This design was run with modified .lib files in place of the original ASAP7 PDK's. Gate delays, capacitances and power were changed (see the excerpt below), so these are not the results of the original ASAP7. The PDK's .lef, .gds and wire RC files are unchanged.

[config.mk]
export PLATFORM = asap7
export DESIGN_NAME = display_saida_flat
export DESIGN_NICKNAME = d
export VERILOG_FILES = /design/src/rtl/display_saida_pkg.sv /design/src/rtl/display_saida_if.sv /design/src/rtl/display_saida_bcd_to_7seg.sv /design/src/rtl/display_saida.sv /design/src/flat_wrapper.sv
export SDC_FILE = /design/constraint.sdc
export NUM_CORES = 1
export LEC_CHECK = 0
export ABC_AREA = 1
export BC_NLDM_LIB_FILES = /design/modified/asap7sc7p5t_AO_RVT_FF_nldm_211120.lib /design/modified/asap7sc7p5t_INVBUF_RVT_FF_nldm_220122.lib /design/modified/asap7sc7p5t_OA_RVT_FF_nldm_211120.lib /design/modified/asap7sc7p5t_SIMPLE_RVT_FF_nldm_211120.lib /design/modified/asap7sc7p5t_SEQ_RVT_FF_nldm_220123.lib
export BUFFER_PORTS_ARGS = -buffer_cell BUFx2_ASAP7_75t_R
export CELL_PAD_IN_SITES_DETAIL_PLACEMENT = 1
export CELL_PAD_IN_SITES_GLOBAL_PLACEMENT = 2
export CORE_UTILIZATION = 44
export CORNER = BC
export DETAILED_ROUTE_END_ITERATION = 7
export GPL_TIMING_DRIVEN = 0
export PLACE_DENSITY = 0.93
export SLEW_MARGIN = 20
export SYNTH_ARGS = -nofsm -noshare
export SYNTH_HDL_FRONTEND = slang
export SYNTH_SLANG_ARGS = --single-unit
[constraint.sdc]
# times in ps, capacitances in fF
create_clock -name clock -period 460 [get_ports clock]
set_clock_uncertainty 15 [all_clocks]
set_input_delay 46 -clock clock [delete_from_list [all_inputs] [get_ports clock]]
set_output_delay 46 -clock clock [all_outputs]
set_load 2 [all_outputs]
[src/rtl/display_saida_pkg.sv]
// Shared types and constants for the decimal 7-segment display path.
// Segment patterns are active-high {g,f,e,d,c,b,a}; polarity is applied at the outputs.
package display_saida_pkg;

  typedef enum logic [1:0] {
    StIdle,
    StShift,
    StLatch
  } state_e;

  localparam logic [6:0] SEG_BLANK = 7'h00;
  localparam logic [6:0] SEG_MINUS = 7'h40;

  localparam logic [6:0] SEG_D0 = 7'h3F;
  localparam logic [6:0] SEG_D1 = 7'h06;
  localparam logic [6:0] SEG_D2 = 7'h5B;
  localparam logic [6:0] SEG_D3 = 7'h4F;
  localparam logic [6:0] SEG_D4 = 7'h66;
  localparam logic [6:0] SEG_D5 = 7'h6D;
  localparam logic [6:0] SEG_D6 = 7'h7D;
  localparam logic [6:0] SEG_D7 = 7'h07;
  localparam logic [6:0] SEG_D8 = 7'h7F;
  localparam logic [6:0] SEG_D9 = 7'h6F;

  function automatic logic [6:0] seg_encode(input logic [3:0] digit);
    logic [6:0] seg;
    seg = SEG_BLANK;
    unique case (digit)
      4'd0: seg = SEG_D0;
      4'd1: seg = SEG_D1;
      4'd2: seg = SEG_D2;
      4'd3: seg = SEG_D3;
      4'd4: seg = SEG_D4;
      4'd5: seg = SEG_D5;
      4'd6: seg = SEG_D6;
      4'd7: seg = SEG_D7;
      4'd8: seg = SEG_D8;
      4'd9: seg = SEG_D9;
      default: seg = SEG_BLANK;
    endcase
    return seg;
  endfunction

endpackage

[src/rtl/display_saida_if.sv]
// Value-in / segments-out bundle between the output register and the HEX display driver.
interface display_saida_if #(
  parameter int unsigned WIDTH = 8
);
  logic [WIDTH-1:0] valor_in;
  logic             signed_mode;
  logic [6:0]       hex_sinal;
  logic [6:0]       hex_centena;
  logic [6:0]       hex_dezena;
  logic [6:0]       hex_unidade;
  logic             busy;
  logic             done;

  modport master (
    output valor_in, signed_mode,
    input  hex_sinal, hex_centena, hex_dezena, hex_unidade, busy, done
  );

  modport slave (
    input  valor_in, signed_mode,
    output hex_sinal, hex_centena, hex_dezena, hex_unidade, busy, done
  );
endinterface

[src/rtl/display_saida_bcd_to_7seg.sv]
// Combinational BCD digit to 7-segment decoder with blanking and selectable polarity.
module display_saida_bcd_to_7seg
  import display_saida_pkg::*;
(
  input  logic [3:0] digit,
  input  logic       blank,
  input  logic       active_low,
  output logic [6:0] seg
);
  logic [6:0] seg_ah;

  always_comb begin
    seg_ah = blank ? SEG_BLANK : seg_encode(digit);
    seg    = active_low ? ~seg_ah : seg_ah;
  end
endmodule

[src/rtl/display_saida.sv]
// Sequential double-dabble conversion of the SAP output value to sign/hundreds/tens/units
// 7-segment digits; outputs only change in the LATCH state so they never glitch.
module display_saida
  import display_saida_pkg::*;
#(
  parameter int unsigned WIDTH          = 8,
  parameter bit          SEG_ACTIVE_LOW = 1'b1,
  parameter bit          BLANK_LEADING  = 1'b1
) (
  input logic            clock,
  input logic            clear,
  display_saida_if.slave bus
);
  localparam int              CntW    = (WIDTH > 1) ? $clog2(WIDTH) : 1;
  localparam logic [CntW-1:0] CntLast = CntW'(WIDTH - 1);
  localparam logic [6:0]      SegOff  = SEG_ACTIVE_LOW ? ~SEG_BLANK : SEG_BLANK;

  state_e           state_q, state_d;
  logic [WIDTH:0]   snap_q, snap_d;
  logic             snap_valid_q, snap_valid_d;
  logic [WIDTH-1:0] mag_q, mag_d;
  logic [11:0]      bcd_q, bcd_d, bcd_adj;
  logic [CntW-1:0]  count_q, count_d;
  logic             neg_q, neg_d;
  logic             busy_q, busy_d;
  logic             done_q, done_d;
  logic [6:0]       hex_sinal_q, hex_sinal_d;
  logic [6:0]       hex_centena_q, hex_centena_d;
  logic [6:0]       hex_dezena_q, hex_dezena_d;
  logic [6:0]       hex_unidade_q, hex_unidade_d;

  logic [WIDTH:0] snap_in;
  logic           neg_in;
  logic           blank_c, blank_d;
  logic [6:0]     seg_c, seg_d, seg_u, sign_ah;

  assign snap_in = {bus.signed_mode, bus.valor_in};
  assign neg_in  = bus.signed_mode & bus.valor_in[WIDTH-1];

  // Leading-zero blanking works on the finished BCD held during LATCH.
  assign blank_c = BLANK_LEADING && (bcd_q[11:8] == 4'd0);
  assign blank_d = BLANK_LEADING && (bcd_q[11:4] == 8'd0);
  assign sign_ah = neg_q ? SEG_MINUS : SEG_BLANK;

  display_saida_bcd_to_7seg u_seg_centena (
    .digit      (bcd_q[11:8]),
    .blank      (blank_c),
    .active_low (SEG_ACTIVE_LOW),
    .seg        (seg_c)
  );

  display_saida_bcd_to_7seg u_seg_dezena (
    .digit      (bcd_q[7:4]),
    .blank      (blank_d),
    .active_low (SEG_ACTIVE_LOW),
    .seg        (seg_d)
  );

  display_saida_bcd_to_7seg u_seg_unidade (
    .digit      (bcd_q[3:0]),
    .blank      (1'b0),
    .active_low (SEG_ACTIVE_LOW),
    .seg        (seg_u)
  );

  always_comb begin
    bcd_adj = bcd_q;
    for (int i = 0; i < 3; i++) begin
      if (bcd_q[4*i +: 4] >= 4'd5) begin
        bcd_adj[4*i +: 4] = bcd_q[4*i +: 4] + 4'd3;
      end
    end
  end

  always_comb begin
    state_d       = state_q;
    snap_d        = snap_q;
    snap_valid_d  = snap_valid_q;
    mag_d         = mag_q;
    bcd_d         = bcd_q;
    count_d       = count_q;
    neg_d         = neg_q;
    busy_d        = busy_q;
    done_d        = 1'b0;
    hex_sinal_d   = hex_sinal_q;
    hex_centena_d = hex_centena_q;
    hex_dezena_d  = hex_dezena_q;
    hex_unidade_d = hex_unidade_q;

    unique case (state_q)
      StIdle: begin
        if (!snap_valid_q || (snap_in != snap_q)) begin
          snap_d       = snap_in;
          snap_valid_d = 1'b1;
          busy_d       = 1'b1;
          neg_d        = neg_in;
          mag_d        = neg_in ? (~bus.valor_in + WIDTH'(1)) : bus.valor_in;
          bcd_d        = '0;
          count_d      = '0;
          state_d      = StShift;
        end
      end
      StShift: begin
        {bcd_d, mag_d} = {bcd_adj, mag_q} << 1;
        count_d        = count_q + CntW'(1);
        if (count_q == CntLast) begin
          state_d = StLatch;
        end
      end
      StLatch: begin
        hex_sinal_d   = SEG_ACTIVE_LOW ? ~sign_ah : sign_ah;
        hex_centena_d = seg_c;
        hex_dezena_d  = seg_d;
        hex_unidade_d = seg_u;
        done_d        = 1'b1;
        busy_d        = 1'b0;
        state_d       = StIdle;
      end
      default: state_d = StIdle;
    endcase
  end

  always_ff @(posedge clock or negedge clear) begin
    if (!clear) begin
      state_q       <= StIdle;
      snap_q        <= '0;
      snap_valid_q  <= 1'b0;
      mag_q         <= '0;
      bcd_q         <= '0;
      count_q       <= '0;
      neg_q         <= 1'b0;
      busy_q        <= 1'b0;
      done_q        <= 1'b0;
      hex_sinal_q   <= SegOff;
      hex_centena_q <= SegOff;
      hex_dezena_q  <= SegOff;
      hex_unidade_q <= SegOff;
    end else begin
      state_q       <= state_d;
      snap_q        <= snap_d;
      snap_valid_q  <= snap_valid_d;
      mag_q         <= mag_d;
      bcd_q         <= bcd_d;
      count_q       <= count_d;
      neg_q         <= neg_d;
      busy_q        <= busy_d;
      done_q        <= done_d;
      hex_sinal_q   <= hex_sinal_d;
      hex_centena_q <= hex_centena_d;
      hex_dezena_q  <= hex_dezena_d;
      hex_unidade_q <= hex_unidade_d;
    end
  end

  assign bus.hex_sinal   = hex_sinal_q;
  assign bus.hex_centena = hex_centena_q;
  assign bus.hex_dezena  = hex_dezena_q;
  assign bus.hex_unidade = hex_unidade_q;
  assign bus.busy        = busy_q;
  assign bus.done        = done_q;
endmodule

[src/flat_wrapper.sv]
// flat-port wrapper written by rule: the top's interface ports become plain ports
module display_saida_flat import display_saida_pkg::*;
#(
  parameter int unsigned WIDTH          = 8,
  parameter bit          SEG_ACTIVE_LOW = 1'b1,
  parameter bit          BLANK_LEADING  = 1'b1
)
  (clock, clear, bus_valor_in, bus_signed_mode, bus_hex_sinal, bus_hex_centena, bus_hex_dezena, bus_hex_unidade, bus_busy, bus_done);
  display_saida_if #(.WIDTH(WIDTH)) bus_i ();
  input logic clock;
  input logic clear;
  input wire logic [$bits(bus_i.valor_in)-1:0] bus_valor_in;
  input wire logic [$bits(bus_i.signed_mode)-1:0] bus_signed_mode;
  output wire logic [$bits(bus_i.hex_sinal)-1:0] bus_hex_sinal;
  output wire logic [$bits(bus_i.hex_centena)-1:0] bus_hex_centena;
  output wire logic [$bits(bus_i.hex_dezena)-1:0] bus_hex_dezena;
  output wire logic [$bits(bus_i.hex_unidade)-1:0] bus_hex_unidade;
  output wire logic [$bits(bus_i.busy)-1:0] bus_busy;
  output wire logic [$bits(bus_i.done)-1:0] bus_done;
  assign bus_i.valor_in = bus_valor_in;
  assign bus_i.signed_mode = bus_signed_mode;
  assign bus_hex_sinal = bus_i.hex_sinal;
  assign bus_hex_centena = bus_i.hex_centena;
  assign bus_hex_dezena = bus_i.hex_dezena;
  assign bus_hex_unidade = bus_i.hex_unidade;
  assign bus_busy = bus_i.busy;
  assign bus_done = bus_i.done;
  display_saida #(.WIDTH(WIDTH), .SEG_ACTIVE_LOW(SEG_ACTIVE_LOW), .BLANK_LEADING(BLANK_LEADING)) u_core (.clock(clock), .clear(clear), .bus(bus_i));
endmodule
[asap7_excerpts/config.mk]
# From asap7/config.mk (excerpt)
# The design's config.mk overrides what is set with ?=.
export DONT_USE_CELLS          = *x1p*_ASAP7* *xp*_ASAP7*
export DONT_USE_CELLS          += SDF* ICG*
export IO_PLACER_H             ?= M4
export IO_PLACER_V             ?= M5
export MIN_ROUTING_LAYER       ?= M2
export MIN_CLK_ROUTING_LAYER   ?= M4
export MAX_ROUTING_LAYER       ?= M7
[asap7_excerpts/tech.lef]
# From asap7/lef/asap7_tech_1x_201209.lef (excerpt)
LAYER M2
  TYPE ROUTING ;
  DIRECTION HORIZONTAL ;
  WIDTH 0.018 ;
  PITCH 0.045 0.036 ;
END M2
LAYER M3
  TYPE ROUTING ;
  DIRECTION VERTICAL ;
  PITCH 0.036 ;
  WIDTH 0.018 ;
END M3
LAYER M4
  TYPE ROUTING ;
  DIRECTION HORIZONTAL ;
  PITCH 0.048 ;
  WIDTH 0.024 ;
END M4
LAYER M5
  TYPE ROUTING ;
  DIRECTION VERTICAL ;
  PITCH 0.048 ;
  WIDTH 0.024 ;
END M5
LAYER M6
  TYPE ROUTING ;
  DIRECTION HORIZONTAL ;
  PITCH 0.064 ;
  WIDTH 0.032 ;
END M6
LAYER M7
  TYPE ROUTING ;
  DIRECTION VERTICAL ;
  PITCH 0.064 ;
  WIDTH 0.032 ;
  TYPE ROUTING ;
  DIRECTION VERTICAL ;
END M7
# From asap7/lef/asap7sc7p5t_28_R_1x_220121a.lef (excerpt)
SITE asap7sc7p5t
  CLASS CORE ;
  SIZE 0.054 BY 0.270 ;
END asap7sc7p5t
[asap7_excerpts/setRC.tcl]
# From asap7/setRC.tcl (excerpt)
# Resistance in kohm and capacitance in fF, per um of wire. Final timing uses extracted values instead.
set_layer_rc -layer M2 -resistance 4.62311E-02 -capacitance 1.84542E-01
set_layer_rc -layer M3 -resistance 3.63251E-02 -capacitance 1.53955E-01
set_layer_rc -layer M4 -resistance 2.03083E-02 -capacitance 1.89434E-01
set_layer_rc -layer M5 -resistance 1.93005E-02 -capacitance 1.71593E-01
set_layer_rc -layer M6 -resistance 1.18619E-02 -capacitance 1.76146E-01
set_layer_rc -layer M7 -resistance 1.25311E-02 -capacitance 1.47030E-01
set_wire_rc -signal -resistance 3.23151E-02 -capacitance 1.73323E-01
set_wire_rc -clock -resistance 5.13971E-02 -capacitance 1.44549E-01
[asap7_excerpts/modified/cells.lib]
/* modified .lib (not the original values) */
/* An excerpt, not the whole library; the values are the modified ones that the flow read. Cells:
   for some kinds of gate, the type with the most instances after synthesis of the first run. It
   also covers part of the worst setup path after synthesis of the first run. Delay tables are given
   for some arcs of that path, cut to the rows and columns near its slews and loads. Where several
   tables fit an arc's edges, the slowest sets its delay; tables that set no delay on this path are
   left out. The other tables are samples, cut to their first index points. All files have the units
   and conditions of the first. Other cells, attributes and tables are omitted. */
/* /design/modified/asap7sc7p5t_AO_RVT_FF_nldm_211120.lib (modified) */
library (asap7sc7p5t_AO_RVT_FF_nldm_211120) {
  delay_model : table_lookup;
  capacitive_load_unit (1,ff);
  leakage_power_unit : "1pW";
  time_unit : "1ps";
  voltage_unit : "1V";
  input_threshold_pct_fall : 50;
  input_threshold_pct_rise : 50;
  nom_voltage : 0.77;
  output_threshold_pct_fall : 50;
  output_threshold_pct_rise : 50;
  slew_lower_threshold_pct_fall : 10;
  slew_lower_threshold_pct_rise : 10;
  slew_upper_threshold_pct_fall : 90;
  slew_upper_threshold_pct_rise : 90;
  lu_table_template (delay_template_7x7_x1) {
    variable_1 : input_net_transition;
    variable_2 : total_output_net_capacitance;
  }
  power_lut_template (power_template_7x7_x1) {
    variable_1 : input_transition_time;
    variable_2 : total_output_net_capacitance;
  }
  cell (AO21x1_ASAP7_75t_R) {
    area : 0.08748;
    leakage_power () {
      value : 104.979;
    }
    pin (Y) {
      direction : output;
      function : "(A1 * A2) + (B)";
      timing () {
        related_pin : "B";
        timing_sense : positive_unate;
        timing_type : combinational;
        when : "(!A1 * A2)";
        cell_fall (delay_template_7x7_x1) {
          index_1 ("10, 20, 40");
          index_2 ("2.88, 5.76");
          values ( \
            "28.4659, 37.4039", \
            "31.2176, 40.1599", \
            "35.5877, 44.5997" \
          );
        }
      }
      internal_power () {
        related_pin : "B";
        when : "(!A1 * !A2)";
        rise_power (power_template_7x7_x1) {
          index_1 ("5, 10, 20");
          index_2 ("0.72, 1.44, 2.88");
          values ( \
            "0.138265, 0.14477, 0.150411", \
            "0.131626, 0.136978, 0.142817", \
            "0.127739, 0.132591, 0.138757" \
          );
        }
      }
    }
    pin (A1) {
      direction : input;
      capacitance : 0.713009;
    }
    pin (A2) {
      direction : input;
      capacitance : 0.729299;
    }
    pin (B) {
      direction : input;
      capacitance : 0.729632;
    }
  }
}
/* /design/modified/asap7sc7p5t_INVBUF_RVT_FF_nldm_220122.lib (modified) */
library (asap7sc7p5t_INVBUF_RVT_FF_nldm_211120) {
  lu_table_template (delay_template_7x7_x1) {
    variable_1 : input_net_transition;
    variable_2 : total_output_net_capacitance;
  }
  cell (BUFx5_ASAP7_75t_R) {
    area : 0.11664;
    pin (Y) {
      direction : output;
      function : "A";
      timing () {
        related_pin : "A";
        timing_sense : positive_unate;
        timing_type : combinational;
        cell_rise (delay_template_7x7_x1) {
          index_1 ("20, 40");
          index_2 ("5.76, 11.52");
          values ( \
            "20.3222, 23.6884", \
            "24.7578, 28.1264" \
          );
        }
      }
    }
    pin (A) {
      direction : input;
      capacitance : 0.769896;
    }
  }
  cell (BUFx6f_ASAP7_75t_R) {
    area : 0.1458;
    leakage_power () {
      value : 229.618;
    }
    pin (Y) {
      direction : output;
      function : "A";
    }
    pin (A) {
      direction : input;
      capacitance : 1.47981;
    }
  }
  cell (INVx1_ASAP7_75t_R) {
    area : 0.04374;
    leakage_power () {
      value : 23.1575;
    }
    pin (Y) {
      direction : output;
      function : "!A";
    }
    pin (A) {
      direction : input;
      capacitance : 0.731576;
    }
  }
  cell (INVx4_ASAP7_75t_R) {
    area : 0.08748;
    pin (Y) {
      direction : output;
      function : "!A";
      timing () {
        related_pin : "A";
        timing_sense : negative_unate;
        timing_type : combinational;
        cell_fall (delay_template_7x7_x1) {
          index_1 ("40, 80, 160");
          index_2 ("5.76, 11.52, 23.04");
          values ( \
            "14.759, 21.4707, 31.5679", \
            "18.6237, 27.506, 41.1295", \
            "23.158, 34.9731, 53.0651" \
          );
        }
      }
    }
    pin (A) {
      direction : input;
      capacitance : 2.77483;
    }
  }
}
/* /design/modified/asap7sc7p5t_OA_RVT_FF_nldm_211120.lib (modified) */
library (asap7sc7p5t_OA_RVT_FF_nldm_211120) {
  lu_table_template (delay_template_7x7_x1) {
    variable_1 : input_net_transition;
    variable_2 : total_output_net_capacitance;
  }
  power_lut_template (power_template_7x7_x1) {
    variable_1 : input_transition_time;
    variable_2 : total_output_net_capacitance;
  }
  cell (OAI21x1_ASAP7_75t_R) {
    area : 0.11664;
    leakage_power () {
      value : 66.8495;
    }
    pin (Y) {
      direction : output;
      function : "(!A1 * !A2) + (!B)";
      internal_power () {
        related_pin : "B";
        when : "(!A1 * A2)";
        rise_power (power_template_7x7_x1) {
          index_1 ("5, 10, 20");
          index_2 ("0.72, 1.44");
          values ( \
            "0.766646, 0.78147", \
            "0.748886, 0.757831", \
            "0.749098, 0.755887" \
          );
        }
      }
    }
    pin (A1) {
      direction : input;
      capacitance : 1.42509;
    }
    pin (A2) {
      direction : input;
      capacitance : 1.24076;
    }
    pin (B) {
      direction : input;
      capacitance : 1.58572;
    }
  }
  cell (OAI22x1_ASAP7_75t_R) {
    area : 0.1458;
    pin (Y) {
      direction : output;
      function : "(!A1 * !A2) + (!B1 * !B2)";
      timing () {
        related_pin : "A2";
        timing_sense : negative_unate;
        timing_type : combinational;
        when : "(!A1 * B1 * !B2)";
        cell_rise (delay_template_7x7_x1) {
          index_1 ("20, 40, 80");
          index_2 ("0.72, 1.44");
          values ( \
            "9.99018, 12.2726", \
            "12.8277, 15.7882", \
            "16.912, 20.6814" \
          );
        }
      }
    }
    pin (A1) {
      direction : input;
      capacitance : 1.37729;
    }
    pin (A2) {
      direction : input;
      capacitance : 1.53547;
    }
    pin (B1) {
      direction : input;
      capacitance : 1.27005;
    }
    pin (B2) {
      direction : input;
      capacitance : 1.43665;
    }
  }
}
/* /design/modified/asap7sc7p5t_SIMPLE_RVT_FF_nldm_211120.lib (modified) */
library (asap7sc7p5t_SIMPLE_RVT_FF_nldm_250407) {
  lu_table_template (delay_template_7x7) {
    variable_1 : input_net_transition;
    variable_2 : total_output_net_capacitance;
  }
  cell (AND3x1_ASAP7_75t_R) {
    area : 0.08748;
    cell_leakage_power : 74.1546;
    leakage_power () {
      value : 74.1546;
    }
    pin (Y) {
      direction : output;
      function : "(A * B * C)";
      timing () {
        related_pin : "A";
        timing_sense : positive_unate;
        timing_type : combinational;
        cell_rise (delay_template_7x7) {
          index_1 ("5, 10, 20");
          index_2 ("0.72, 1.44, 2.88");
          values ( \
            "23.2499, 27.0286, 33.4809", \
            "25.1034, 28.8611, 35.3034", \
            "28.7776, 32.555, 39.0176" \
          );
        }
      }
    }
    pin (A) {
      direction : input;
      capacitance : 0.93425;
    }
    pin (B) {
      direction : input;
      capacitance : 0.875799;
    }
    pin (C) {
      direction : input;
      capacitance : 0.922946;
    }
  }
  cell (NAND2x1_ASAP7_75t_R) {
    area : 0.08748;
    cell_leakage_power : 48.9253;
    leakage_power () {
      value : 48.9253;
    }
    pin (Y) {
      direction : output;
      function : "(!A) + (!B)";
      timing () {
        related_pin : "A";
        timing_sense : negative_unate;
        timing_type : combinational;
        cell_rise (delay_template_7x7) {
          index_1 ("5, 10");
          index_2 ("0.72, 1.44, 2.88");
          values ( \
            "10.3916, 13.0746, 18.2901", \
            "12.5879, 15.287, 20.5379" \
          );
        }
      }
    }
    pin (A) {
      direction : input;
      capacitance : 1.33794;
    }
    pin (B) {
      direction : input;
      capacitance : 1.33988;
    }
  }
  cell (NOR2x1_ASAP7_75t_R) {
    area : 0.08748;
    cell_leakage_power : 41.2856;
    leakage_power () {
      value : 41.2856;
    }
    pin (Y) {
      direction : output;
      function : "(!A * !B)";
      timing () {
        related_pin : "B";
        timing_sense : negative_unate;
        timing_type : combinational;
        cell_rise (delay_template_7x7) {
          index_1 ("10, 20, 40");
          index_2 ("1.44, 2.88, 5.76");
          values ( \
            "13.485, 18.9414, 29.604", \
            "17.0206, 23.4068, 34.1224", \
            "21.6013, 29.9401, 43.0288" \
          );
        }
      }
    }
    pin (A) {
      direction : input;
      capacitance : 1.07855;
    }
    pin (B) {
      direction : input;
      capacitance : 1.09315;
    }
  }
  cell (OR4x1_ASAP7_75t_R) {
    area : 0.10206;
    cell_leakage_power : 44.3886;
    leakage_power () {
      value : 44.3886;
    }
    pin (Y) {
      direction : output;
      function : "(A) + (B) + (C) + (D)";
      timing () {
        related_pin : "A";
        timing_sense : positive_unate;
        timing_type : combinational;
        cell_rise (delay_template_7x7) {
          index_1 ("5, 10");
          index_2 ("0.72, 1.44");
          values ( \
            "14.6002, 17.6147", \
            "16.6863, 19.7045" \
          );
        }
      }
    }
    pin (A) {
      direction : input;
      capacitance : 0.735762;
    }
    pin (B) {
      direction : input;
      capacitance : 0.687282;
    }
    pin (C) {
      direction : input;
      capacitance : 0.685814;
    }
    pin (D) {
      direction : input;
      capacitance : 0.706096;
    }
  }
  cell (TIEHIx1_ASAP7_75t_R) {
    area : 0.04374;
    cell_leakage_power : 0.510259;
    leakage_power () {
      value : 0.510259;
    }
    pin (H) {
      direction : output;
      function : "1";
    }
  }
  cell (XOR2x2_ASAP7_75t_R) {
    area : 0.16038;
    cell_leakage_power : 107.25;
    leakage_power () {
      value : 107.25;
    }
    pin (Y) {
      direction : output;
      function : "(A * !B) + (!A * B)";
      timing () {
        related_pin : "A";
        timing_sense : non_unate;
        timing_type : combinational;
        cell_rise (delay_template_7x7) {
          index_1 ("5, 10");
          index_2 ("1.44, 2.88");
          values ( \
            "26.7568, 29.7514", \
            "28.4565, 31.4558" \
          );
        }
      }
    }
    pin (A) {
      direction : input;
      capacitance : 1.36428;
    }
    pin (B) {
      direction : input;
      capacitance : 1.48198;
    }
  }
}
/* /design/modified/asap7sc7p5t_SEQ_RVT_FF_nldm_220123.lib (modified) */
library (asap7sc7p5t_SEQ_RVT_FF_nldm_220123) {
  lu_table_template (delay_template_7x7) {
    variable_1 : input_net_transition;
    variable_2 : total_output_net_capacitance;
  }
  power_lut_template (passive_power_template_7x1) {
    variable_1 : input_transition_time;
  }
  cell (DFFASRHQNx1_ASAP7_75t_R) {
    area : 0.37908;
    leakage_power () {
      value : 118.216;
    }
    pin (QN) {
      direction : output;
      function : "IQN";
      timing () {
        related_pin : "CLK";
        timing_sense : non_unate;
        timing_type : rising_edge;
        cell_rise (delay_template_7x7) {
          index_1 ("5, 10");
          index_2 ("2.88, 5.76, 11.52, 23.04");
          values ( \
            "45.8423, 55.4236, 71.7219, 102.198", \
            "47.3551, 56.9343, 73.2693, 103.68" \
          );
        }
      }
    }
    pin (CLK) {
      direction : input;
      capacitance : 0.639003;
      internal_power () {
        when : "(!D * !RESETN * !SETN * !QN)";
        rise_power (passive_power_template_7x1) {
          index_1 ("5, 10");
          values ( \
            "0.538545, 0.530753" \
          );
        }
      }
    }
    pin (D) {
      direction : input;
      capacitance : 0.791755;
    }
    pin (RESETN) {
      direction : input;
      capacitance : 1.01969;
    }
    pin (SETN) {
      direction : input;
      capacitance : 1.47886;
    }
    ff (IQN,IQNN) {
      clear : "!SETN";
      clocked_on : "CLK";
      next_state : "!D";
      preset : "!RESETN";
    }
  }
}
Results with the modified .lib:
== After elaboration in Yosys (flattened, before gate mapping) ==
Memories as Yosys holds them, arrays and structs flattened.
Cells that the tools add are included.
Cells by class
  $add $sub $neg: 5
  $mul: 0
  divide/modulo/power cells: 0
  magnitude comparators: 3
  equality and inequality tests: 6
  shift operators: 0
  multiplexer cells: 19
  bitwise logic cells: 6
  reduce and logical (&&, ||, !) cells: 11
Operators with widths (number)
  7-bit NOT: 4
  12-bit one-hot mux with 2 select lines: 1
  7-bit two-way mux: 3
  8-bit two-way mux: 2
  8-bit one-hot mux with 2 select lines: 1
  4-bit by 3-bit greater-or-equal comparator with 1-bit output (second input constant): 3
  12-bit two-way mux: 1
  9-bit inequality test: 1
  4-bit by 2-bit adder with 4-bit output (second input constant): 2
  8-bit by 1-bit adder with 8-bit output (second input constant): 1
  8-bit zero test: 1
  4-bit two-way mux: 2
  8-bit NOT: 1
  2-bit AND reduction: 4
  3-bit two-way mux: 2
  3-bit one-hot mux with 2 select lines: 1
  4-bit zero test: 1
  2-bit two-way mux: 2
  2-bit by 1-bit inequality test with 1-bit output (second input constant): 2
  2-bit one-hot mux with 2 select lines: 1
  2-bit nonzero test: 2
  3-bit by 1-bit adder with 3-bit output (second input constant): 1
  3-bit by 2-bit adder with 3-bit output (second input constant): 1
  3-bit equality test (second input constant): 1
  8 further kinds: 9
Word-level totals
  flip-flop bits (word level): 66
  bits in latches: 0
  memory bits (writable): 0
  memory bits (read-only): 336
  input port bits: 11
  output and inout bits: 30
  word-level logic and storage cells: 66
  memories: 3
Memory list
  (name not given): words 16, bits a word 7, rd ports 1, clocked after Yosys merged registers in 0, wr ports 0, RTL line display_saida_pkg.sv:28  | unique case (digit)
  (name not given): words 16, bits a word 7, rd ports 1, clocked after Yosys merged registers in 0, wr ports 0, RTL line display_saida_pkg.sv:28
  (name not given): words 16, bits a word 7, rd ports 1, clocked after Yosys merged registers in 0, wr ports 0, RTL line display_saida_pkg.sv:28

== Logic depth before layout (Yosys ltp) ==
Gate-level depths: netlist of the first run.
  depth after elaboration: 5
  gate-level depth with buffers: 10
  mapped depth without buffers: 8

== By module ==
A second synthesis of the first run with hierarchy kept.
Second synthesis, totals
  cells, all modules: 447
  area total of the unflattened synthesis: 60.245 um^2
By module, submodules not included
  display_saida: instances 1, cells an instance 337, area each 48.828 um^2, sequential area each 22.745 um^2
  display_saida_bcd_to_7seg at u_core.u_seg_dezena ...: instances 2, cells an instance 37, area each 3.820 um^2, sequential area each 0.000 um^2
  display_saida_bcd_to_7seg at u_core.u_seg_centena: instances 1, cells an instance 36, area each 3.776 um^2, sequential area each 0.000 um^2

== Least setup slack after synthesis of the first run ==
OpenSTA, ideal clock, no wires.
  path type: register to register
  from: reg u_core.state_q[0]
  to: reg u_core.hex_centena_q[5] (netlist: u_core.bus.hex_centena[5])
  library setup time: 15.3 ps
  arrival time: 202.1 ps
  required time: 429.7 ps
  path slack: 227.7 ps
  stages on the path, launching flop included: 8
  path buffers: 2
  clock period less this slack: 232.3 ps
  cell sequence: DFFASRHQNx1 > INVx4 > NOR2x1 > BUFx5 > INVx2 > BUFx3 > AO21x1 > OAI22x1
On the way
  word-level cells in the longest chain between the ends: 1
Ends and longest elaborated chain
  from (decl): RTL line display_saida.sv:18  | state_e state_q, state_d;
  from (signal assigned): RTL line display_saida.sv:125  | state_q <= StIdle;
  from (signal assigned): RTL line display_saida.sv:139  | state_q <= state_d;
  2-bit equality test: RTL line display_saida.sv:90  | unique case (state_q)
  to (signal assigned): RTL line display_saida.sv:135  | hex_centena_q <= SegOff;
  to (signal assigned): RTL line display_saida.sv:149  | hex_centena_q <= hex_centena_d;
  to (decl): RTL line display_saida.sv:28  | logic [6:0] hex_centena_q, hex_centena_d;
Every way passes these cells.
A chain may end at the register's enable or synchronous reset.

== Worst setup path after layout of the first run ==
Ends and elaborated chain as after synthesis.

== The excerpt's cells in the synthesized netlist of the first run ==
Instances and area
  INVx1: number 63, total area 2.756 um^2
  DFFASRHQNx1: number 60, total area 22.745 um^2
  OAI21x1: number 42, total area 4.899 um^2
  AO21x1: number 33, total area 2.887 um^2
  NOR2x1: number 29, total area 2.537 um^2
  NAND2x1: number 23, total area 2.012 um^2
  OAI22x1: number 13, total area 1.895 um^2
  AND3x1: number 13, total area 1.137 um^2
  BUFx6f: number 12, total area 1.750 um^2
  XOR2x2: number 7, total area 1.123 um^2
  OR4x1: number 4, total area 0.408 um^2
  INVx4: number 3, total area 0.262 um^2
  BUFx5: number 1, total area 0.117 um^2
  TIEHIx1: number 1, total area 0.044 um^2
  types not in the excerpt (28): number 90, total area 10.789 um^2
  total: number 394, total area 55.360 um^2

== Slew, load and delay along the worst setup path after synthesis of the first run ==
OpenSTA, ideal clock, no wires.
Launch
  path type: register to register
  launch clock arrival: 0.0 ps
Arcs
  DFFASRHQNx1: pins CLK -> QN, edges rise -> rise, slew at the input 0.0 ps, fanout 5, load 7.06 fF, cell delay 57.6 ps, arrival at the output 57.6 ps
  INVx4: pins A -> Y, edges rise -> fall, slew at the input 50.6 ps, fanout 8, load 7.42 fF, cell delay 17.9 ps, arrival at the output 75.5 ps
  NOR2x1: pins B -> Y, edges fall -> rise, slew at the input 22.9 ps, fanout 2, load 2.11 fF, cell delay 20.8 ps, arrival at the output 96.2 ps
  BUFx5: pins A -> Y, edges rise -> rise, slew at the input 27.5 ps, fanout 10, load 10.92 fF, cell delay 25.0 ps, arrival at the output 121.2 ps
  INVx2: pins A -> Y, edges rise -> fall, slew at the input 16.8 ps, fanout 8, load 7.00 fF, cell delay 17.0 ps, arrival at the output 138.2 ps
  BUFx3: pins A -> Y, edges fall -> fall, slew at the input 23.4 ps, fanout 10, load 9.04 fF, cell delay 22.8 ps, arrival at the output 161.0 ps
  AO21x1: pins B -> Y, edges fall -> fall, slew at the input 16.8 ps, fanout 2, load 2.91 fF, cell delay 30.4 ps, arrival at the output 191.4 ps
  OAI22x1: pins A2 -> Y, edges fall -> rise, slew at the input 22.7 ps, fanout 1, load 0.79 fF, cell delay 10.6 ps, arrival at the output 202.1 ps
End of the path
  arrival time: 202.1 ps
  required time: 429.7 ps
  path slack: 227.7 ps

Results with the modified .lib:
==> reports/metrics.cfg, run 1 <==
[drt]
wl_um=997
drtAntennaViolNets=0
drt_iter0_markers=80
vias=3571
avgViaCountPerCell=6.053
wire_per_inst_um=1.690
route.detailed.drc=0
drt-pass1-iter-count=4

[place]
gp_congestion=0.5075
hpwl_um=759.8
pre_cts_ws_ps=208.9
placed_cells_incl_taps=572
portBuffers=31

[timing]
period_needed_ps=252.5
worstMarginPinSlew_ps=95.11
final_max_slew_viol_count=0
setup_viol=0
hold_violations=0
max_slew_margin_pct=70.28
period_share_pct=54.89
fin_setup_tns_ps=0
rsz0062_at_grt=false
clock.fmax_mhz=3961
worst_slack_ps=207.5
hold_ws_ps=3.718

[power]
power_leakage_nw=26.01
p_per_area_nw_per_um2=26460
power.total_mw=1.721
ir_drop_mv=10.70

[floorplan]
die_x_um=13.22
dieArea_um2=174.7
rows=41
start_util_pct=44.74
core_region_area_um2=123.7
die_y_um=13.22
ios=41

[layout]
fin_cells=590
final_cell_mix=TIEHIx1, INVx1, DFFASRHQNx1
final_common_cell=TIEHIx1
fillCellCount=871
area_delta_synth_final_pct=17.49
drive_gt1_share_pct=28.74
antenna_cells=0
layout.nets=515

[clock_network]
cts_tree=done
clkSinkCount=60
cts_setup_buffers=0
clkSlewWorstSetupHoldPaths_ps=16
ctsHtreeMaxLevel=3
cts_buffer_depth=2
numCtsBuffers=9
root_buffer=BUFx4
clock_latency_ps=43

[logic_synthesis]
synthArstFlopShare_pct=100.0
synth.avg_cell_area_um2=0.1405
ys_ff_latch=60
ys_seq_area_share_pct=41.09
yosys.cell_types.count=42
yosys_warnings=1
synth_area_um2=55.36
synth_ff_type=DFFASRHQNx1
syn_inst=394

[setup_path]
cp_max_fo=10
cp-start-kind=flop
endpoint_kind=flop
cp_data_arrival_time_ps=268
crit_type=flop to flop
required_ps=475

[global_route]
first_global_vias=3502
grt_usage_pct=7.355
grt_pass1_wl_mm=1.665
grt_overflow=0
grt_start_max_net_pins=61

[worst_hold_path]
hold_class=input pin to flop

[run]
cap_violations=0

[status]
status=complete, no violations

==> synth_stat cells, types with 3 or more instances <==
cell | instances | area [um^2]
AND3x1 | 13 | 1.137
AO21x1 | 33 | 2.887
AO21x2 | 4 | 0.4082
AOI22x1 | 3 | 0.4374
BUFx2 | 8 | 0.5832
BUFx3 | 7 | 0.6124
BUFx6f | 12 | 1.750
DFFASRHQNx1 | 60 | 22.74
INVx1 | 63 | 2.756
INVx2 | 3 | 0.1750
INVx3 | 4 | 0.2916
INVx4 | 3 | 0.2624
NAND2x1 | 23 | 2.012
NAND2x2 | 10 | 1.458
NOR2x1 | 29 | 2.537
NOR2x2 | 7 | 1.021
OA21x2 | 16 | 1.633
OA22x2 | 3 | 0.4374
OAI21x1 | 42 | 4.899
OAI22x1 | 13 | 1.895
OR4x1 | 4 | 0.4082
XNOR2x2 | 3 | 0.4811
XOR2x2 | 7 | 1.123
==> per-stage QoR <==
step           utilization (%)  instance area, um^2
6_report                 52.56                65.04
5_1_grt                  52.56                65.04
4_1_cts                  52.03                64.39
3_5_place_dp             50.80                62.85
3_3_place_gp             50.80                62.85
2_1_floorplan                -                58.20
==> logic make-up after synthesis <==
| group | synth area share [%] |
|---|---|
| AO/OA/AOI/OAI | 24.52 |
| other | 0.07901 |
| AND/OR/NAND/NOR | 17.99 |
| flip-flops | 41.09 |
| XOR/XNOR | 3.845 |
| buffers and inverters | 12.48 |
==> critical path: stages, from the launching register on <==
cell	delay, ps
DFFASRHQNx1	64
INVx4	20
NOR2x1	23
BUFx5	26
INVx2	20
BUFx3	25
AO21x1	32
OAI22x1	11
==> power by group <==
part | switching [mW] | internal (mW) | total (mW)
Combinational | 0.426 | 0.482 | 0.908
Sequential | 0.0764 | 0.532 | 0.609
Clock | 0.0825 | 0.122 | 0.205
==> timing repair <==
item                                   CTS  global route
endpoints found under the hold margin    0             1
gates resized for setup                  0             0
hold buffers                             0             1
==> state kept, by name (all words and copies together), names as in the netlist, 2 cells and up <==
register	cells
u_core.snap_q	9
u_core.bus.hex_centena	7
u_core.bcd_q	12
u_core.bus.hex_unidade	7
u_core.mag_q	8
u_core.count_q	3
u_core.state_q	2
u_core.bus.hex_dezena	7
==> final timing paths <==
| check | startpoint | slack [ps] | to | depth (start not counted) |
|---|---|---|---|---|
| worst min register to register | u_core.mag_q[0]$_DFFE_PN0P_ | 24 | u_core.mag_q[0]$_DFFE_PN0P_ | 1 |
| min in group asynchronous | clear | 9 | u_core.bus.done$_DFF_PN0_ | 2 |
| worst max-delay path | u_core.state_q[0]$_DFFE_PN0P_ | 208 | u_core.bus.hex_centena[5]$_DFFE_PN1P_ | 7 |
| worst min-delay path | bus_valor_in[5] | 4 | u_core.snap_q[5]$_DFFE_PN0P_ | 3 |
| max in group asynchronous | clear | 349 | u_core.bus.hex_dezena[5]$_DFFE_PN1P_ | 3 |
| worst max register to register | u_core.state_q[0]$_DFFE_PN0P_ | 208 | u_core.bus.hex_centena[5]$_DFFE_PN1P_ | 7 |
==> routing by layer <==
metal / up-vias / track usage, % / wire length, um
M7: - / 0 / 0
M6: 0 / 0 / 0
M5: 0 / 2.577 / 29
M4: 36 / 1.582 / 45
M3: 102 / 15.56 / 528
M2: 2031 / 16.22 / 393
M1: 1402 / - / -
==> final cells by class <==
cell class | count | area [um^2] | share of cell area [%]
inverters | 74 | 3.587 | 5.514
flip-flops and latches | 60 | 22.74 | 34.97
clock buffers | 14 | 1.458 | 2.242
multi-input cells | 230 | 25.66 | 39.45
clock inverters | 1 | 0.07290 | 0.1121
well taps | 82 | 2.391 | 3.676
tie cells | 66 | 2.887 | 4.438
plain buffers | 29 | 3.324 | 5.111
repair buffers | 34 | 2.916 | 4.483
Note: power is estimated with default switching activity, not from simulation.
==> run 2, diff against run 1 <==
--- a/config.mk
+++ b/config.mk
@@ -10,11 +10,11 @@
 export BUFFER_PORTS_ARGS = -buffer_cell BUFx2_ASAP7_75t_R
 export CELL_PAD_IN_SITES_DETAIL_PLACEMENT = 1
 export CELL_PAD_IN_SITES_GLOBAL_PLACEMENT = 2
-export CORE_UTILIZATION = 44
+export CORE_UTILIZATION = 37
 export CORNER = BC
 export DETAILED_ROUTE_END_ITERATION = 7
 export GPL_TIMING_DRIVEN = 0
-export PLACE_DENSITY = 0.93
+export PLACE_DENSITY = 0.84
 export SLEW_MARGIN = 20
 export SYNTH_ARGS = -nofsm -noshare
 export SYNTH_HDL_FRONTEND = slang
==> constraint.sdc (replaced) <==
# times in ps, capacitances in fF
create_clock -name clock -period 206 [get_ports clock]
set_clock_uncertainty 15 [all_clocks]
set_input_delay 20.6 -clock clock [delete_from_list [all_inputs] [get_ports clock]]
set_output_delay 20.6 -clock clock [all_outputs]
set_load 2 [all_outputs]
Results with the modified .lib:
==> run 2 against run 1 <==
Net effect:
- the flow now finishes with violations (negative setup slack)
- power grew to 2.6 times the previous value
- via count is 12% higher
- utilization is 2.2 points lower
- register-to-register slack worse by 230 ps
- clock power is 130% higher
- sequential share of layout area is 4.5 points lower
- final area is 15% higher
- fmax is 12% higher
- flip-flop and latch count stayed put
- global-route usage is 0.087 points lower
- critical path depth is 3 higher
- highest routed layer unchanged
==> reports/metrics.cfg, run 2 (synthesis gave the netlist of run 1 again) <==
[setup_path]
crit_chain=BUFx3 -> NOR2x2 -> OAI21x1 -> NOR2x2 -> NAND2x2 -> OA21x2 -> BUFx6f -> BUFx12f -> NAND2x2 -> OA21x2
required_ps=222
worstReg2RegStart=u_core.snap_q[8]$_DFFE_PN0P_
endpoint_kind=flop
cp_data_arrival_time_ps=241
cp-start-kind=flop
cp_max_fo=7
rr_worst_depth=10
crit_type=flop to flop
cpPeakStageDelay_ps=47
slowest_stage=DFFASRHQNx1
regToRegSetupSlack_ps=-19
r2r-end=u_core.snap_q[4]$_DFFE_PN0P_

[power]
p_per_area_nw_per_um2=59440
ir_drop_mv=11.68
power_leakage_nw=34.72
power.total_mw=4.435

[worst_hold_path]
holdPathStages=5
hold_class=input pin to flop
worst_hold_startpoint=bus_valor_in[3]
holdPathEnd=u_core.snap_q[3]$_DFFE_PN0P_

[clock_network]
cts_tree=done
ctsHtreeMaxLevel=3
clkSlewWorstSetupHoldPaths_ps=16
clkSinkCount=60
root_buffer=BUFx4
numCtsBuffers=9
clock_latency_ps=44
cts_buffer_depth=2

[floorplan]
die_y_um=14.23
dieArea_um2=202.6
core_region_area_um2=148.3
rows=45
ios=41
start_util_pct=37.34
die_x_um=14.23

[drt]
wire_per_inst_um=1.696
vias=4003
drt-pass1-iter-count=2
drt_iter0_markers=56
drtAntennaViolNets=0
route.detailed.drc=0
avgViaCountPerCell=5.852
wl_mm=1.160

[place]
hpwl_um=744
gp_congestion=0.5297
portBuffers=31

[status]
status=finished, violations left
violations=negative setup slack

[global_route]
first_global_vias=3797
grt_pass1_wl_mm=1.832
grt_usage_pct=7.268
grt_overflow=0
grt_start_max_net_pins=61

[layout]
area_delta_synth_final_pct=34.76
antenna_cells=0
largest_reg_flops=12
final_cell_mix=TIEHIx1, BUFx3, BUFx2
top_regs=u_core.bcd_q (12), u_core.snap_q (9), u_core.mag_q (8)
regMostFlops=u_core.bcd_q
final_common_cell=TIEHIx1
layout.nets=600
drive_gt1_share_pct=42.93
postLayoutCoreUtil_pct=50.31

[timing]
setup_viol=39
period_share_pct=109.3
hold_violations=0
worst_slack_ps=-19.09
clock.fmax_mhz=4443
period_needed_ps=225.1
final_max_slew_viol_count=0
max_slew_margin_pct=76.42
rsz0062_at_grt=true
worstMarginPinSlew_ps=75.44

[run]
cap_violations=0

[run 2: area by class of cell]
cell class / count / area (um^2)
plain buffers: 29 / 3.762
flip-flops and latches: 60 / 22.74
well taps: 90 / 2.624
tie cells: 66 / 2.887
multi-input cells: 230 / 26.40
inverters: 74 / 3.966
repair buffers: 119 / 10.66
clock buffers: 15 / 1.487
fillers: 1018 / 73.67
clock inverters: 1 / 0.07290
[run 2: what timing repair did]
item                                    4_1_cts  5_1_grt
hold endpoints to repair                     12       16
hold buffers                                 16        4
setup buffers                                43       21
endpoints found under the setup margin       56       47
gates resized for setup                      23       13
pin swaps                                    21       18
gates cloned                                  2        0
[run 2: power by group]
part	internal, mW	switching [mW]	leakage (nW)	total [mW]
Combinational	1.54	1.10	29.4	2.63
Clock	0.274	0.189	0.982	0.463
Sequential	1.19	0.152	4.34	1.34
Total	3.00	1.44	34.7	4.43
[run 2: through the flow]
step           instance area, um^2  std cells  worst slack (ps)  hold WS, ps  setup TNS (ps)
2_1_floorplan                58.98        459            -16.50       -19.93          -313.4
3_3_place_gp                 63.86        580            -28.87        21.99          -868.5
3_5_place_dp                 63.86        580            -31.13        22.52          -950.8
4_1_cts                      71.44        657            -20.44        1.560          -566.9
5_1_grt                      74.61        684            -25.24        1.027          -780.7
6_report                     74.61        684            -19.09        2.503          -524.7
[run 2: worst max-delay path by stage]
stage                                             from                                    to  slack [ps]  cells past startpoint
after floorplan           u_core.bcd_q[10]$_DFFE_PN0P_  u_core.bus.hex_dezena[3]$_DFFE_PN1P_         -16                      8
after global placement    u_core.snap_q[4]$_DFFE_PN0P_          u_core.snap_q[6]$_DFFE_PN0P_         -29                     10
after global routing      u_core.snap_q[5]$_DFFE_PN0P_          u_core.snap_q[4]$_DFFE_PN0P_         -25                      9
after CTS                 u_core.snap_q[0]$_DFFE_PN0P_          u_core.snap_q[4]$_DFFE_PN0P_         -20                      9
after detailed placement  u_core.snap_q[4]$_DFFE_PN0P_          u_core.snap_q[6]$_DFFE_PN0P_         -31                     10
final                     u_core.snap_q[8]$_DFFE_PN0P_          u_core.snap_q[4]$_DFFE_PN0P_         -19                     10
[run 2: critical path: cells and delay by family (launching register included)]
kind | cells | cell delay, ps
AOI/OAI and AO/OA | 3 | 43
and+or+nand+nor | 4 | 52
buffers and inverters | 3 | 47
DFF | 1 | 47
[run 2: per-layer routing]
metal  vias to the layer above  global-route usage (%)  share of wire (%)  wire length (um)
M2                        2288                   15.52                 38               445
M1                        1571                       -                  -                 -
M7                           -                       0                  0                 0
M6                           0                       0                  0                 0
M5                           0                   2.394                2.7                31
M4                          29                   2.177                6.1                71
M3                         115                   15.26                 53               612
==> run 3, diff against run 2 <==
--- a/config.mk
+++ b/config.mk
@@ -13,9 +13,12 @@
 export CORE_UTILIZATION = 37
 export CORNER = BC
 export DETAILED_ROUTE_END_ITERATION = 7
+export GPL_ROUTABILITY_DRIVEN = 0
 export GPL_TIMING_DRIVEN = 0
 export PLACE_DENSITY = 0.84
 export SLEW_MARGIN = 20
 export SYNTH_ARGS = -nofsm -noshare
 export SYNTH_HDL_FRONTEND = slang
+export SYNTH_HIERARCHICAL = 1
+export SYNTH_MINIMUM_KEEP_SIZE = 0
 export SYNTH_SLANG_ARGS = --single-unit
Results with the modified .lib:
==> run 3 against run 2 <==
Net effect:
- the run still ends with negative setup slack unresolved
- worst setup slack lost 75 ps
- via count grew 4.0%
- sequential share of layout area shrank 1.9 points
- synthesized cell count grew 13%
- count of clock-buffer cells in the layout shrank 4
- non-clock buffer count shrank 8
- synthesized area grew 8.8%
- routed wire length grew 4.6%
- utilization grew 0.22 points
- worst hold slack gained 0.69 ps
- largest power group unchanged
==> reports/metrics.cfg, run 3 <==
[drt]
wire_per_inst_um=1.650
drtAntennaViolNets=0
route.detailed.drc=0
avgViaCountPerCell=5.664
drt-pass1-iter-count=2
dr_wl_m4_um=49
vias=4163
wl_mm=1.213
wirelength_m2_um=471
dr_wl_m3_um=667
drt_iter0_markers=31

[logic_synthesis]
yosys.cell_types.count=31
ys_ff_latch=60
yosys_warnings=36
ys_seq_area_share_pct=37.75
synth_area_um2=60.25
synth_top_area_share_pct=37.75
synth_ff_type=DFFASRHQNx1
syn_inst=447
yosys.area.top_type=DFFASRHQNx1
yosys-top-cells-count=INVx1, DFFASRHQNx1, OAI21x1
synth.avg_cell_area_um2=0.1348
synthMostInstantiatedCell=INVx1
synthArstFlopShare_pct=100.0
synthTopCellsByArea=DFFASRHQNx1, OAI21x1, AO21x1

[setup_path]
cp_data_arrival_time_ps=315
crit_family=simple AND/OR/NAND/NOR gates
required_ps=221
crit_type=flop to flop
cp-start-kind=flop
worstReg2RegStart=u_core/bcd_q[8]$_DFFE_PN0P_
endpoint_kind=flop
cp_max_fo=4
cp_num_buf_inv=2
crit_start=u_core/bcd_q[8]$_DFFE_PN0P_
slowest_stage=DFFASRHQNx1
cpPeakStageDelay_ps=50
rr_worst_depth=10
crit_chain=INVx3 -> NOR2x2 -> AND3x4 -> AND4x1 -> INVx2 -> NAND2x2 -> NOR2x1 -> XOR2x2 -> AND3x1 -> AO21x1
cp.depth=10

[power]
power.total_mw=4.793
power_leakage_nw=36.99
ir_drop_mv=11.22
pwr-share-clk_pct=8.9
p_int_mw=3.150
seqPwrFrac_pct=27.5
p_sw_mw=1.643
combPwrFrac_pct=63.6
p_per_area_nw_per_um2=60180
sw_frac_of_total_pct=34.29

[floorplan]
dieArea_um2=217.9
start_util_pct=38.22
ios=41
core_region_area_um2=157.6
die_y_um=14.76
die_x_um=14.76
rows=46

[status]
violations=negative setup slack
status=finished, violations left

[timing]
rsz0062_at_grt=true
period_needed_ps=299.9
max_slew_margin_pct=78.05
worst_slack_ps=-93.90
clock.fmax_mhz=3334
worstMarginPinSlew_ps=70.25
final_max_slew_viol_count=0
setup_viol=56
hold_violations=0
period_share_pct=145.6

[layout]
final_cell_mix=TIEHIx1, BUFx2, INVx1
layout.nets=649
final_area_um2=79.65
largest_reg_flops=12
final_common_cell=TIEHIx1
top_regs=u_core/bcd_q (12), u_core/snap_q (9), u_core/mag_q (8)
area_delta_synth_final_pct=32.21
regMostFlops=u_core/bcd_q
drive_gt1_share_pct=41.06
fillCellCount=1093
antenna_cells=0

[global_route]
grt_pass1_wl_mm=1.955
grt_usage_pct=7.110
grt_start_max_net_pins=61
first_global_vias=4137
grt_overflow=0

[clock_network]
cts_buffer_depth=2
root_buffer=BUFx4
clkSinkCount=60
numCtsBuffers=9
clock_latency_ps=44
clkSlewWorstSetupHoldPaths_ps=17
cts_tree=done
ctsHtreeMaxLevel=3

[worst_hold_path]
worst_hold_startpoint=bus_valor_in[2]
holdPathStages=5
hold_class=input pin to flop

[run]
cap_violations=0

[place]
portBuffers=32
placed_cell_area_um2=69.28
pre_cts_ws_ps=-123.4
hpwl_um=825.9

## run 3: changes by cell type in the layout (fill, tap and decap cells not counted), moves of 9 or more
| cell | before | now |
|---|---|---|
| OAI21x1 | 42 | 53 |
| BUFx3 | 64 | 39 |
| AO21x1 | 31 | 42 |
| AND3x1 | 13 | 27 |
| XOR2x2 | 7 | 21 |
| BUFx2 | 62 | 71 |
| INVx1 | 52 | 61 |
| OA21x2 | 16 | 25 |
| NAND2x1 | 20 | 7 |
| INVx3 | 2 | 11 |
## run 3: path summary, 6_finish.rpt
check / to / slack, ps
min in group asynchronous: u_core/bcd_q[2]$_DFFE_PN0P_ / 9
worst min-delay path: u_core/snap_q[2]$_DFFE_PN0P_ / 3
worst max-delay path: u_core/bus.hex_dezena[1]$_DFFE_PN1P_ / -94
worst min register to register: u_core/bcd_q[0]$_DFFE_PN0P_ / 23
worst max register to register: u_core/bus.hex_dezena[1]$_DFFE_PN1P_ / -94
max in group asynchronous: u_core/bus.hex_sinal[6]$_DFFE_PN1P_ / 118
## run 3: repair_timing
action,CTS,global route
gates resized for setup,36,21
cloned,2,0
setup endpoints to repair,56,56
setup buffers,38,18
endpoints found under the hold margin,12,16
hold buffers,17,4
pin swaps,32,35
## run 3: power groups by stage
stage | Sequential, mW | Clock [mW] | Combinational (mW)
final | 1.32 | 0.427 | 3.05
after global placement | 1.35 | 0 | 2.46
after CTS | 1.32 | 0.432 | 2.88
after global routing | 1.33 | 0.448 | 3.16
after floorplan | 1.34 | 0 | 2.18
after detailed placement | 1.36 | 0 | 2.48
## run 3: layout make-up
type	count	area [um^2]	share of cell area (%)
Buffer	30	3.295	4.137
Clock buffer	11	1.064	1.336
Clock inverter	5	0.4082	0.5125
Inverter	88	4.534	5.693
Multi-Input combinational cell	266	30.95	38.86
Sequential cell	60	22.74	28.56
Tap cell	92	2.683	3.368
Tie cell	73	3.193	4.009
Timing Repair Buffer	110	10.77	13.53
## run 3: cell families (layout without fill, tap and decap cells)
group | Yosys count | in the layout | synth area share (%)
flops | 60 | 60 | 37.75
compound gates | 141 | 141 | 25.58
buf+inv | 119 | 244 | 12.00
xor+xnor | 34 | 34 | 9.293
simple gates | 91 | 91 | 15.22
other cells | 2 | 73 | 0.1452
## run 3: worst min-delay path, stage by stage
cell and delay, ps:
BUFx2 10, BUFx2 15, BUFx2 15, NAND2x2 10
OAI21x1 6
## run 3: per-stage QoR
| stage | hold slack (ps) | util, % | instances | TNS, ps |
|---|---|---|---|---|
| floorplan | -19.93 | - | 518 | -1632 |
| global placement | 21.66 | 43.96 | 642 | -2254 |
| detailed placement | 21.98 | 43.96 | 642 | -2376 |
| CTS | 0.1708 | 48.74 | 715 | -1796 |
| global route | 0.07962 | 50.54 | 735 | -2104 |
| finish | 3.198 | 50.54 | 735 | -1707 |
## run 3: per-layer routing
metal  track usage (%)  vias to the layer above  part of all wire, %
M7                   0                        -                    0
M6                   0                        0                    0
M4               1.808                       23                  4.0
M1                   -                     1708                    -
M3               15.71                       89                   55
M2               14.56                     2343                   39
M5               2.306                        0                  2.1
